`src/rtl/uart_rx_fifo_pkg.sv`:
```
// Shared receive-path types: FSM state encoding, parity modes and the parity helper.
package uart_pkg;

    typedef enum logic [2:0] {IDLE, START, DATA, PARITY, STOP} rx_state_t;

    localparam int PAR_NONE = 0;
    localparam int PAR_ODD  = 1;
    localparam int PAR_EVEN = 2;

    // Expected parity bit for a payload zero-extended to 9 bits.
    function automatic logic parity_bit(input logic [8:0] data, input int mode);
        return (mode == PAR_ODD) ? ~(^data) : (^data);
    endfunction

endpackage

```
`src/rtl/uart_rx_fifo_sync_fifo.sv`:
```
// Single-clock first-word-fall-through FIFO; head is visible on dout whenever empty=0.
module sync_fifo #(
    parameter int WIDTH      = 8,
    parameter int DEPTH_LOG2 = 4
) (
    input  logic                  clk,
    input  logic                  rst,
    input  logic                  push,
    input  logic                  pop,
    input  logic [WIDTH-1:0]      din,
    output logic [WIDTH-1:0]      dout,
    output logic                  empty,
    output logic                  full,
    output logic [DEPTH_LOG2:0]   count
);

    localparam int DEPTH = 2 ** DEPTH_LOG2;
    localparam logic [DEPTH_LOG2:0] FULL_COUNT = {1'b1, {DEPTH_LOG2{1'b0}}};

    logic [WIDTH-1:0]      mem [DEPTH];
    logic [DEPTH_LOG2-1:0] wptr;
    logic [DEPTH_LOG2-1:0] rptr;
    logic                  do_push;
    logic                  do_pop;

    assign empty   = (count == '0);
    assign full    = (count == FULL_COUNT);
    assign do_pop  = pop && !empty;
    assign do_push = push && (!full || do_pop);
    assign dout    = empty ? '0 : mem[rptr];

    // NOTE: storage is not reset; every entry is written before the read pointer can reach it.
    always_ff @(posedge clk) begin
        if (do_push) mem[wptr] <= din;
    end

    // NOTE: state registers use non-blocking assignments so every flop samples pre-edge values.
    always_ff @(posedge clk) begin
        if (rst) begin
            wptr  <= '0;
            rptr  <= '0;
            count <= '0;
        end else begin
            if (do_push) wptr <= wptr + 1'b1;
            if (do_pop)  rptr <= rptr + 1'b1;
            case ({do_push, do_pop})
                2'b10:   count <= count + 1'b1;
                2'b01:   count <= count - 1'b1;
                default: count <= count;
            endcase
        end
    end

endmodule

```
`src/rtl/uart_rx_fifo.sv`:
```
// UART receiver with false-start rejection, optional parity, sticky error flags and an
// integrated FWFT FIFO toward the CPU.
module uart_rx_fifo #(
    parameter int CLK_PER_HALF_BIT = 86,
    parameter int DATA_BITS        = 8,
    parameter int DEPTH_LOG2       = 4,
    parameter int PARITY           = 0
) (
    input  logic                  clk,
    input  logic                  rst,
    input  logic                  rxd,
    input  logic                  rd_en,
    input  logic                  clr_err,
    output logic [DATA_BITS-1:0]  dout,
    output logic                  empty,
    output logic                  full,
    output logic [DEPTH_LOG2:0]   count,
    output logic                  busy,
    output logic                  overrun,
    output logic                  frame_err,
    output logic                  parity_err
);

    import uart_pkg::*;

    localparam int CNT_W = $clog2(2 * CLK_PER_HALF_BIT);
    localparam int IDX_W = $clog2(DATA_BITS);
    localparam logic [CNT_W-1:0] HALF_LOAD = CNT_W'(CLK_PER_HALF_BIT - 1);
    localparam logic [CNT_W-1:0] FULL_LOAD = CNT_W'(2 * CLK_PER_HALF_BIT - 1);
    localparam logic [IDX_W-1:0] LAST_IDX  = IDX_W'(DATA_BITS - 1);

    logic                 rx_meta;
    logic                 rx_s;
    logic [1:0]           sync_vld;
    logic                 armed;
    rx_state_t            state;
    logic [CNT_W-1:0]     cnt;
    logic [IDX_W-1:0]     bit_idx;
    logic [DATA_BITS-1:0] shift_reg;
    logic                 par_bad;
    logic                 expire;
    logic                 push;
    logic                 frame_evt;
    logic                 parity_evt;
    logic                 overrun_evt;

    assign expire = (cnt == '0);
    assign busy   = (state != IDLE);

    always_ff @(posedge clk) begin
        if (rst) begin
            rx_meta  <= 1'b1;
            rx_s     <= 1'b1;
            sync_vld <= 2'b00;
        end else begin
            rx_meta  <= rxd;
            rx_s     <= rx_meta;
            sync_vld <= {sync_vld[0], 1'b1};
        end
    end

    // Arm only on a genuine high line sample, so a line held low through reset is not a start.
    always_ff @(posedge clk) begin
        if (rst)                     armed <= 1'b0;
        else if (sync_vld[1] && rx_s) armed <= 1'b1;
    end

    always_ff @(posedge clk) begin
        if (rst) begin
            state     <= IDLE;
            cnt       <= '0;
            bit_idx   <= '0;
            shift_reg <= '0;
            par_bad   <= 1'b0;
        end else begin
            case (state)
                IDLE: begin
                    if (armed && !rx_s) begin
                        cnt   <= HALF_LOAD;
                        state <= START;
                    end
                end
                START: begin
                    if (!expire) begin
                        cnt <= cnt - 1'b1;
                    end else if (rx_s) begin
                        state <= IDLE;
                    end else begin
                        cnt     <= FULL_LOAD;
                        bit_idx <= '0;
                        par_bad <= 1'b0;
                        state   <= DATA;
                    end
                end
                DATA: begin
                    if (!expire) begin
                        cnt <= cnt - 1'b1;
                    end else begin
                        shift_reg[bit_idx] <= rx_s;
                        bit_idx            <= bit_idx + 1'b1;
                        cnt                <= FULL_LOAD;
                        if (bit_idx == LAST_IDX)
                            state <= (PARITY != PAR_NONE) ? uart_pkg::PARITY : STOP;
                    end
                end
                uart_pkg::PARITY: begin
                    if (!expire) begin
                        cnt <= cnt - 1'b1;
                    end else begin
                        par_bad <= (rx_s != parity_bit(9'(shift_reg), PARITY));
                        cnt     <= FULL_LOAD;
                        state   <= STOP;
                    end
                end
                STOP: begin
                    if (!expire) cnt <= cnt - 1'b1;
                    else         state <= IDLE;
                end
                default: state <= IDLE;
            endcase
        end
    end

    // NOTE: every output of this block gets a default first, so no path can infer a latch.
    always_comb begin
        frame_evt   = 1'b0;
        parity_evt  = 1'b0;
        overrun_evt = 1'b0;
        push        = 1'b0;
        if (state == STOP && expire) begin
            if (!rx_s)              frame_evt   = 1'b1;
            else if (par_bad)       parity_evt  = 1'b1;
            else if (full && !rd_en) overrun_evt = 1'b1;
            else                    push        = 1'b1;
        end
    end

    // A new error event in the same cycle as clr_err keeps the flag set.
    always_ff @(posedge clk) begin
        if (rst) begin
            overrun    <= 1'b0;
            frame_err  <= 1'b0;
            parity_err <= 1'b0;
        end else begin
            if (overrun_evt)  overrun <= 1'b1;
            else if (clr_err) overrun <= 1'b0;
            if (frame_evt)    frame_err <= 1'b1;
            else if (clr_err) frame_err <= 1'b0;
            if (parity_evt)   parity_err <= 1'b1;
            else if (clr_err) parity_err <= 1'b0;
        end
    end

    sync_fifo #(
        .WIDTH      (DATA_BITS),
        .DEPTH_LOG2 (DEPTH_LOG2)
    ) u_fifo (
        .clk   (clk),
        .rst   (rst),
        .push  (push),
        .pop   (rd_en),
        .din   (shift_reg),
        .dout  (dout),
        .empty (empty),
        .full  (full),
        .count (count)
    );

endmodule

```
`config.mk`:
```
export PLATFORM = ihp-sg13g2
export DESIGN_NAME = uart_rx_fifo
export DESIGN_NICKNAME = d
export VERILOG_FILES = /design/src/rtl/uart_rx_fifo_pkg.sv /design/src/rtl/uart_rx_fifo_sync_fifo.sv /design/src/rtl/uart_rx_fifo.sv
export SDC_FILE = /design/constraint.sdc
export NUM_CORES = 1
export LEC_CHECK = 0
export BUFFER_PORTS_ARGS = -buffer_cell sg13g2_buf_2
export CORE_AREA = 20 20 182 185
export CTS_CLUSTER_SIZE = 5
export DETAILED_ROUTE_END_ITERATION = 6
export DIE_AREA = 0 0 202 205
export PLACE_DENSITY = 0.81
export SLEW_MARGIN = 20
export SYNTH_ARGS = -nofsm -noshare
export SYNTH_HDL_FRONTEND = slang
export SYNTH_SLANG_ARGS = --single-unit
export TNS_END_PERCENT = 20
```
`constraint.sdc`:
```
create_clock -name clk -period 2.05 [get_ports clk]
set_input_delay 0 -clock clk [delete_from_list [all_inputs] [get_ports clk]]
set_output_delay 0 -clock clk [all_outputs]
set_load 0.1 [all_outputs]
```
==> results.txt, run 1 <==
The congestion estimate from routability-driven global placement came to 0.518. Summing all flip-flop and latch instances after layout gives 8620 sq um. The delay of the slowest cell on the worst path came out at 660 ps. The run gives 0 as the total count of hold-check failures in the final report.

Dividing the detail-routed wire length by the instance count gives 27.8 um. The detailed router placed 5,663 vias in this run. Setup repair after global routing left no endpoint under its margin. Fraction of the mapped netlist area in simple logic gates: 9.43%. The number of violations reported at the end of detailed-routing iteration 0 was 260; the max-capacitance violation count was 0.

The synthesized design contains 176 register bits. The flow ran to the end, but the final reports show violations. After layout, the minimum clock period comes to 1910 ps.

The tools report the footprint of the multi-input gates as 6340 sq um. The largest family of logic cells by synthesized area was multiplexers. The post-route antenna net violation count came out at 0. The design received a total of 0 well taps at floorplan. In this run the register-to-register setup slack is 140 ps. The critical path ends at u_fifo.mem[15][7]. The first global-routing pass estimated 41,200 um of wire.

After legalization and detailed placement, the total HPWL measured 19,300 um. The power density of the placed cells was 453 nW/um^2; the mapped cell area was 15,700 sq um. The average cell area after synthesis works out to 23.3 sq um. The final reports fail on fanout limit. The most used flip-flop cell after synthesis is dfrbpq_1. In this run the critical register-to-register path is captured at u_fifo.mem[15][7].

Type of the setup path with the least slack: reg2reg. For this block, wires on Metal2 add up to 14,400 um. The critical path's slowest cell was nand4_1.

The global-route usage over all layers was 8.57%; the clock slew seen by the registers of the worst setup and hold paths was 30 ps. The count of cell types in the netlist was 33. For this run the aggregate overflow at the end of global routing stands at 0. The logs give 4 for the first-pass iteration count of the detailed router and 41,400 sq um for the area of the die. The tightest min-delay check is of the in2reg type. The width of the chip came out at 202 um. In the final layout, the share of cells above drive strength 1 is 8.32%.

In this run the count of I/O pins placed on the die edge is 24. STA classifies the critical path startpoint as a flip-flop. Via-per-instance ratio: 6.04. Die outline height: 205 um.

The critical path's top delay family is simple AND/OR/NAND/NOR gates. In the routed design, unresolved DRC markers number 0. Type of element capturing the critical path: a flip-flop. For the aggregate routed wire length, the log shows 26,100 um. Counting along the longest clock path gives a buffer depth of 3. The transition time at the pin with the least slew margin works out to 769 ps.

Measured in cells, the most critical reg-to-reg path has a length of 5. After synthesis, the share of cell area in mux cells is 26.0%. Synthesized-area fraction occupied by xor and xnor cells: 1.66%. The length of routed Metal4 wiring is 876 um, and the highest net fanout along the worst path is 8.

The number of resized instances in the post-cts repair step was 0. The most critical setup path has its startpoint at cnt[0]. The buffering stage count on the worst path with inverters included is 0. The filler cell count is 1,008, and the number of pins with negative max-slew slack in the final report is 0. The region available for standard cell placement spans 25,700 sq um. The final worst-path cycle share works out to 93.0%. The count of buffers from port buffering is 23, and the worst relative slew slack is 69.3%. The clock reaches the later pin of the worst-skew pair after 370 ps. Summed over all cells, the static leakage comes to 0.568 uW.

The logs give 4.89 mV for the worst vdd rail ir drop and 1 for the warning count from the yosys run. In this run the core area contains 42 standard-cell rows. The tools report the gate count of the mapped netlist as 675. The tools report the max-fanout violation count as 1. Routed length on Metal3: 10,800 um.

CTS placed an instance of buf_8 at the clock tree root. The critical path goes through or4_1, nor2_2, and4_1, nand4_1, mux2_1. Number of antenna repair diodes: 0. Setup violations remaining at the end of the flow were counted as 0. The area growth from synthesis to layout is 19.2%. The final layout contains 929 nets. For the worst setup path, the data required time is 2300 ps. Largest net degree at the start of global routing: 17.

The worst register-to-register path begins at cnt[0]. Via count of the first global-routing pass: 6,008. TritonCTS built the clock tree. The worst setup skew after layout came out at 6.05 ps.

The H-tree was split into 5 levels. The number of flip-flops in the largest register came out at 128. The post-synthesis compound-gate area fraction is 3.29%, and the number of buffers inserted during clock tree synthesis is 49. The final-layout setup total negative slack was 0 ps; the initial standard-cell utilization of the core was 61.1%.

The logs give 8480 uW for the total power after layout and 2150 ps for the arrival time of the worst setup path. For the sequential-to-total area share from yosys stat, the log shows 54.9%. The logs give 0 for the initial antenna violation count and 0.524 GHz for the achievable frequency. Counting buffers and inverters, the worst setup path is 5 cells deep. For the number of sinks on the clock net, the log shows 176.
power breakdown:
part,switching (uW),internal (uW),total [uW]
Combinational,204,134,338
Sequential,23.8,4680,4700
Clock,1100,2340,3440
cell families after synthesis:
logic type | count (synthesis)
AND/OR/NAND/NOR | 157
flip-flops | 176
AO/OA/AOI/OAI | 52
other | 1
XOR/XNOR | 18
multiplexers | 182
buffers and inverters | 89
metal layers:
| metal | share of wire [%] | track usage, % | vias up |
|---|---|---|---|
| Metal1 | - | - | 2935 |
| Metal3 | 41 | 12.8 | 129 |
| Metal5 | 0 | 0 | - |
| Metal2 | 55 | 22.6 | 2599 |
| Metal4 | 3.4 | 0 | 0 |
layout by cell type (no fill, tap or decap), types with 3 or more instances in the layout:
cell type,synthesis,routed
a21o_1,7,7
a21oi_1,20,20
a22oi_1,5,5
and2_1,12,12
buf_1,45,67
buf_16,0,16
buf_2,19,24
buf_8,1,33
dfrbpq_1,176,176
dlygate4sd3_1,0,4
inv_1,16,32
mux2_1,143,143
mux4_1,39,39
nand2_1,16,16
nand2b_1,7,7
nand3_1,10,10
nand3b_1,4,4
nand4_1,16,16
nor2_1,33,33
nor2b_1,18,18
nor3_1,10,10
nor4_1,11,11
nor4_2,3,3
o21ai_1,18,18
or2_1,6,6
or3_1,6,6
tiehi,1,176
xnor2_1,12,12
xor2_1,6,6
per-stage QoR:
stage / hold WS [ps] / setup slack, ps / utilization, % / cells / instance area, sq um
6_report: 159 / 143 / 72.8 / 938 / 18700
5_1_grt: 139 / 24.7 / 72.8 / 938 / 18700
4_1_cts: 137 / 93.9 / 72.7 / 935 / 18700
3_5_place_dp: 166 / 116 / 66.3 / 866 / 17000
3_3_place_gp: 169 / 200 / 66.3 / 866 / 17000
2_1_floorplan: 105 / 137 / - / 850 / 17000
worst min-delay path by stage:
stage | depth (start not counted) | slack (ps) | to | start
finish | 3 | 160 | rx_meta | rxd
floorplan | 1 | 110 | rx_meta | rxd
CTS | 3 | 140 | rx_meta | rxd
global placement | 2 | 170 | rx_meta | rxd
detailed placement | 2 | 170 | rx_meta | rxd
global route | 3 | 140 | rx_meta | rxd
worst reg2reg max path, delay by kind of cell (launching register included):
kind	cells	stage delay, ps
simple gates	4	1300
mux	1	270
flops	1	220
timing repair:
action	in CTS	in global routing
setup endpoints to repair	0	32
setup buffers	0	3
hold endpoints to repair	16	0
hold buffers	4	0
cell type report:
class	instances	area share (%)
clock inverters	16	0.466
flip-flops and latches	176	46.1
inverters	16	0.466
tie cells	176	6.83
clock buffers	49	8.04
repair buffers	96	4.19
multi-input cells	409	33.9
cells in the mapped netlist (2+ instances only):
cell	n	area [sq um]
mux2_1	143	2590
buf_2	19	172
or3_1	6	76.2
mux4_1	39	1490
nor4_1	11	120
nand2_1	16	116
nand3b_1	4	50.8
inv_1	16	87.1
nand2b_1	7	63.5
a221oi_1	2	29.0
o21ai_1	18	163
xor2_1	6	87.1
nor2_1	33	240
and2_1	12	109
nor3_1	10	90.7
and4_1	2	29.0
a21oi_1	20	181
a22oi_1	5	54.2
a21o_1	7	88.9
buf_4	8	116
nand4_1	16	174
nand3_1	10	90.7
nor4_2	3	65.3
dfrbpq_1	176	8620
xnor2_1	12	174
buf_1	45	327
or2_1	6	54.4
nor2b_1	18	163
Note: power is estimated with default switching activity, not from simulation.
==> run 2: changes to the inputs <==
Settings changed: CORE_AREA 20 20 182 185 to 20 20 157 214, DIE_AREA 0 0 202 205 to 0 0 177 234.
==> run 2 against run 1 <==
Net effect:
- the flow still finishes with violations (fanout limit)
- critical path depth is 2 higher
- register-to-register slack got worse by 50 ps
- first-iteration DRC count rose by 59%
- cell count fell by 0.43%
- clock power is essentially flat
- routed wire length is 2.4% higher
- flip-flop and latch count unchanged
- clock skew is 2.7 ps higher
- critical path type unchanged
- worst hold slack better by 22 ps
- critical endpoint is now u_fifo.mem[9][7]
- sequential power is essentially flat
==> results.txt, run 2 (synthesized netlist as in run 1, its figures left out) <==
The run gives 0 (unchanged) as the total count of hold-check failures in the final report. The tools report the worst relative slew slack as 81.8% (was 69.3%). The type of the setup path with the least slack is reg2reg (unchanged). The clock slew seen by the registers of the worst setup and hold paths was 30 ps (about the same); the final worst-path cycle share was 95.2% (was 93.0%).

The worst setup skew after layout is 8.71 ps (was 6.05 ps). The worst vdd rail ir drop was 7.51 mV (was 4.89 mV); the total of endpoints with negative setup slack in the final report was 0 (unchanged). The logs give 1,056 (was 1,008) for the filler cell count and 1020 um (was 876 um) for the length of routed Metal4 wiring. The clock root buffer is buf_8 (unchanged). The startpoint type of the worst setup path was a flip-flop (unchanged). TritonCTS built the clock tree.

The tools report the global-route usage over all layers as 8.89% (was 8.57%). The aggregate routed wire length is 26,700 um (was 26,100 um), and the placed wire-length estimate is 19,100 um (was 19,300 um). The number of antenna repair diodes was 0 (unchanged). The run finished, with violations left.

The highest net fanout along the worst path came out at 8 (unchanged). Number of pins with negative max-slew slack in the final report: 0 (unchanged). The post-layout minimum cycle time was 1950 ps (was 1910 ps); the final-layout setup total negative slack was 0 ps (unchanged). Setup repair after global routing left no endpoint under its margin. The logs give 50 (was 42) for the number of placement rows and 0 (unchanged) for the post-CTS repair timing setup buffer count. Width of the chip: 177 um (was 202 um).

The number of flip-flops in the largest register was 128 (unchanged); the I/O pin count was 24 (unchanged). For the number of design rule violations left after detail routing, the log shows 0 (unchanged). The layout overhead on the synthesized area came out at 19.2% (about the same).

The insertion delay of the later-clocked pin in the worst-skew pair was 370 ps (about the same); the initial standard-cell utilization of the core was 60.7% (was 61.1%). Highest-count cells in the layout ignoring fill and taps: dfrbpq_1, tiehi, mux2_1 (unchanged). H-tree level count: 5 (unchanged). The utilization after layout was 72.3% (was 72.8%); the largest net degree at the start of global routing was 17 (unchanged). The count of buffers from port buffering came out at 23 (unchanged). Failing checks: fanout limit (unchanged). Achievable frequency: 0.512 GHz (was 0.524 GHz). For the wire length on Metal2, the log shows 15,700 um (was 14,400 um). For the buffer levels on the longest clock path, the log shows 3 (unchanged). The post-route antenna net violation count was 0 (unchanged).

Worst hold-check path type: in2reg (unchanged). The number of buffers inserted during clock tree synthesis was 49 (unchanged). The area of the die came out at 41,400 sq um (about the same). The logs give 0.507 (was 0.518) for the routability-driven placement congestion ratio and 0 (unchanged) for the initial antenna violation count. The power density of the placed cells is 454 nW/um^2 (was 453 nW/um^2), and the number of nets in the final layout is 925 (was 929). The count of vias placed by the detailed router was 5,801 (was 5,663); the first-pass iteration count of the detailed router was 4 (unchanged). The number of stages on the worst hold path came out at 3 (unchanged).

The tools report the type of element capturing the critical path as a flip-flop (unchanged). The static power due to leakage was 0.574 uW (was 0.568 uW); the via-per-instance ratio was 6.21 (was 6.04). The number of sinks on the clock net was 176 (unchanged); the max-capacitance violation count was 0 (unchanged).

For the via count of the first global-routing pass, the log shows 5,936 (was 6,008). The worst-case reg-to-reg path depth was 7 (was 5); the residual overflow from global routing was 0 (unchanged). The ratio of cells with drive above 1 in the final layout was 8.89% (was 8.32%); the first-pass GRT wire length was 41,900 um (was 41,200 um).

The number of well taps is 0 (unchanged). The data required time at the worst endpoint is 2300 ps (about the same), and the transition time at the pin with the least slew margin is 456 ps (was 769 ps). The arrival time of the worst setup path came out at 2200 ps (was 2150 ps). The tools report the placeable core area as 25,900 sq um (was 25,700 sq um). The wire length per cell after detailed routing came out at 28.6 um (was 27.8 um). Die outline height: 234 um (was 205 um).

The max-fanout violation count was 1 (unchanged); the number of violations reported at the end of detailed-routing iteration 0 was 413 (was 260). The run gives 9880 um (was 10,800 um) as the routed length on Metal3.
## run 2: cell count changes in the layout (fill, tap and decap cells not counted)
| cell | before | now |
|---|---|---|
| dlygate4sd3_1 | 4 | 6 |
| buf_1 | 67 | 56 |
| buf_2 | 24 | 28 |
| buf_4 | 1 | 2 |
## run 2: worst paths after layout
check | endpoint | start | slack [ps]
hold reg to reg | sync_vld[1] | sync_vld[0] | 260
setup reg to reg | u_fifo.mem[9][7] | cnt[0] | 100
setup / recovery | u_fifo.mem[9][7] | cnt[0] | 100
hold / removal | u_fifo.count[4] | rst | 180
## run 2: power by group
| group | switching [uW] | internal [uW] | total, uW |
|---|---|---|---|
| combinational | 205 | 135 | 339 |
| sequential | 25.0 | 4680 | 4700 |
| clock | 1120 | 2340 | 3450 |
| total | 1350 | 7150 | 8500 |
## run 2: per-stage QoR
step                      cell area [sq um]  total power (uW)  hold WS [ps]  setup slack (ps)  instances
after floorplan                       17000              5000           105               137        850
after global placement                17000              5060           171               247        863
after detailed placement              17000              5070           175               130        863
after CTS                             18700              8500           167               107        934
after global routing                  18700              8690           173              6.60        934
final                                 18700              8500           181              97.5        934
## run 2: area by class of cell
cell class                 instances  area [sq um]  area share [%]
sequential                       176          8620            46.1
multi-input combinational        409          6340            33.9
clock buffer                      49          1500            8.04
tie                              176          1280            6.83
timing repair buffer              92           787            4.21
clock inverter                    16          87.1           0.466
inverter                          16          87.1           0.466
## run 2: critical path, cell delays in order (launching register included)
cell and delay, ps:
dfrbpq_1 210, or4_1 320, nor4_2 150, nand3_1 280, buf_1 200, nor3_1 120, buf_1 310, mux2_1 230
## run 2: repair_timing
item	CTS	global route
hold buffers	6	0
endpoints found under the setup margin	0	6
resized for setup	0	1
endpoints found under the hold margin	14	0
## run 2: per-layer routing
layer   share of wire (%)  track usage [%]
Metal2                 59             25.5
Metal3                 37             11.5
Metal4                3.8            0.185
Metal5               0.11                0
==> run 3: changes to the inputs <==
Settings changed: CORE_AREA 20 20 157 214 to 20 20 157 215, DIE_AREA 0 0 177 234 to 0 0 177 235, SYNTH_HIERARCHICAL set to 1.
==> run 3 against run 2 <==
Net effect:
- the flow still finishes with violations (fanout limit)
- via count decreased by 1.2%
- register-to-register slack gained 70 ps
- first-iteration DRC count fell by 22%
- flip-flop and latch count is the same
- combinational power shrank 7.4%
- clock power about the same
- sequential share of layout area fell by 0.30 points
- synthesized cell count increased by 0.59%
- critical path type is now reg2out
- largest cell class unchanged
- highest routed layer is now Metal4
==> results.txt, run 3 <==
The worst setup skew after layout was 9.65 ps (was 8.71 ps). For the worst setup slack after layout, the log shows 114 ps (was 97.5 ps). The sequential-to-total area share from yosys stat was 54.7% (was 54.9%). The number of violations reported at the end of detailed-routing iteration 0 is 324 (was 413). The post-layout minimum cycle time was 1940 ps (was 1950 ps); the max-fanout violation count was 1 (unchanged). The type of the setup path with the least slack was reg2out (was reg2reg). The tools report the count of vias placed by the detailed router as 5,734 (was 5,801).

The buffer levels on the longest clock path is 3 (unchanged). The initial standard-cell utilization of the core came out at 61.0% (was 60.7%). The highest net fanout along the worst path works out to 8 (unchanged). The tools report the clock root buffer as buf_8 (unchanged). The static power due to leakage was 0.569 uW (was 0.574 uW); the number of pins with negative max-slew slack in the final report was 0 (unchanged). The first-pass iteration count of the detailed router came out at 4 (unchanged). Setup repair after global routing left no endpoint under its margin. The H-tree level count was 5 (unchanged).

The max-capacitance violation count was 0 (unchanged); the ratio of cells with drive above 1 in the final layout was 11.8% (was 8.89%). Setup slack of the most critical reg-to-reg path: 170 ps (was 100 ps). For the gate count of the mapped netlist, the log shows 679 (was 675).

Highest-count cells in the layout ignoring fill and taps: tiehi, dfrbpq_1, mux2_1 (was dfrbpq_1, tiehi, mux2_1). The initial antenna violation count was 0 (unchanged). The power density of the placed cells was 449 nW/um^2 (was 454 nW/um^2). The logs give 0 (unchanged) for the number of well taps and 27,100 um (was 26,700 um) for the aggregate routed wire length. The via count of the first global-routing pass was 5,857 (was 5,936); the wire length per cell after detailed routing was 28.5 um (was 28.6 um).

The filler cell count was 1,048 (was 1,056). For the final-layout setup total negative slack, the log shows 0 ps (unchanged). Leading cell types by count after synthesis: dfrbpq_1, mux2_1, mux4_1, nor2_1, buf_1 (was dfrbpq_1, mux2_1, buf_1, mux4_1, nor2_1).

Failing checks: fanout limit (unchanged). The routability-driven placement congestion ratio was 0.498 (was 0.507); the placed wire-length estimate was 19,500 um (was 19,100 um). The total of endpoints with negative setup slack in the final report was 0 (unchanged); the post-place instance area was 17,100 sq um (was 17,000 sq um).

The arrival time of the worst setup path was 1940 ps (was 2200 ps). For the warning count from the yosys run, the log shows 4 (was 1). Residual overflow from global routing: 0 (unchanged).

The tools report the total count of hold-check failures in the final report as 0 (unchanged). For the largest net degree at the start of global routing, the log shows 17 (unchanged). Final worst-path cycle share: 94.4% (was 95.2%). The tools report the utilization after layout as 72.9% (was 72.3%). The average cell area after synthesis was 23.2 sq um (was 23.3 sq um); the die outline height was 235 um (was 234 um).

TritonCTS built the clock tree. The post-route standard cell area excluding fillers came out at 18,800 sq um (was 18,700 sq um). For the number of antenna repair diodes, the log shows 0 (unchanged). The worst slack at placement was 9.04 ps (was 130 ps); the width of the chip was 177 um (unchanged).

The first-pass GRT wire length was 41,800 um (was 41,900 um). The worst hold-check path type was in2reg (unchanged). The worst vdd rail ir drop was 2.47 mV (was 7.51 mV). The count of cell types in the netlist is 36 (was 33). The number of sinks on the clock net was 176 (unchanged).

The run finished, with violations left. Number of nets in the final layout: 941 (was 925). The type of element capturing the critical path was an output port (was a flip-flop). The count of buffers from port buffering is 23 (unchanged).

The logs give 8.91% (was 8.89%) for the global-route usage over all layers and 41,600 sq um (was 41,400 sq um) for the area of the die. For the data required time at the worst endpoint, the log shows 2050 ps (was 2300 ps). The startpoint of the lowest-slack hold path is rxd (was rst).

The start of the worst register-to-register path is cnt[0] (unchanged). The layout overhead on the synthesized area is 19.5% (was 19.2%). The placeable core area came out at 25,900 sq um (unchanged). The post-route antenna net violation count came out at 0 (unchanged). The share of the synthesized area in the top cell type is 54.7% (was 54.9%). The number of buffers inserted during clock tree synthesis is 49 (unchanged). For the number of placement rows, the log shows 50 (unchanged). The cell taking the most area after synthesis is dfrbpq_1 (unchanged). The via-per-instance ratio is 6.04 (was 6.21), and the mapped cell area is 15,800 sq um (was 15,700 sq um). The tools report the I/O pin count as 24 (unchanged). The insertion delay of the later-clocked pin in the worst-skew pair was 370 ps (about the same).

The startpoint type of the worst setup path was a flip-flop (unchanged). For the worst relative slew slack, the log shows 84.9% (was 81.8%). The predominant post-synthesis flop cell was dfrbpq_1 (unchanged). The clock slew seen by the registers of the worst setup and hold paths is 30 ps (about the same). Leaving out fill and tap cells, the most frequent cell in the layout is tiehi. Dominant cells by area after synthesis: dfrbpq_1, mux2_1, mux4_1 (unchanged).

The transition time at the pin with the least slew margin came out at 379 ps (was 456 ps). The number of storage elements in the synthesis netlist is 176 (unchanged). Achievable frequency: 0.517 GHz (was 0.512 GHz).

The number of design rule violations left after detail routing was 0 (unchanged). The number of flip-flops in the largest register works out to 128 (unchanged). The most frequent cell after synthesis is dfrbpq_1 (unchanged).
==> run 3: final timing paths <==
path / endpoint / depth (start not counted)
max reg2reg: u_fifo/mem[11][6] / 9
min: rx_meta / 3
max: dout[2] / 5
min reg2reg: sync_vld[1] / 1
==> run 3: per-stage QoR <==
step	cells	hold WS [ps]	total power [uW]
final	950	167	8450
after global routing	950	152	8660
after CTS	947	140	8470
after detailed placement	878	165	5030
after global placement	878	161	5030
after floorplan	853	68.1	4980
==> run 3: logic make-up after synthesis <==
family / synth area share [%]
buffers and inverters: 4.78
AO/OA/AOI/OAI: 4.16
AND/OR/NAND/NOR: 9.75
other: 0.0921
multiplexers: 25.0
flip-flops: 54.7
XOR/XNOR: 1.57
==> run 3: where the power goes <==
part,internal (uW),total (uW),switching (uW)
registers,4670,4690,20.0
logic,119,314,195
clock network,2340,3450,1110
total,7130,8450,1320
==> run 3: worst max-delay path, stage by stage (launching register included) <==
cell,delay (ps)
dfrbpq_1,400
buf_1,360
mux4_1,330
mux4_1,200
and2_1,90
buf_2,190
==> run 3: repair_timing <==
action | in CTS | in global routing
setup endpoints to repair | 0 | 125
setup buffers | 0 | 3
hold endpoints to repair | 23 | 0
gates resized for setup | 0 | 6
hold buffers | 4 | 0
==> run 3: layout make-up <==
type | instances | area [sq um] | share of cell area (%)
clock inverters | 16 | 87.1 | 0.462
multi-input cells | 423 | 6400 | 34.0
inverters | 10 | 56.2 | 0.298
repair buffers | 100 | 889 | 4.72
clock buffers | 49 | 1500 | 7.98
tie cells | 176 | 1280 | 6.78
flip-flops and latches | 176 | 8630 | 45.8
==> run 3: layer usage <==
metal	wire, um	vias up	GRT usage, %
Metal5	0	-	0
Metal4	1050	0	0.120
Metal3	9910	175	11.4
Metal2	16200	2600	25.9
Metal1	-	2959	-
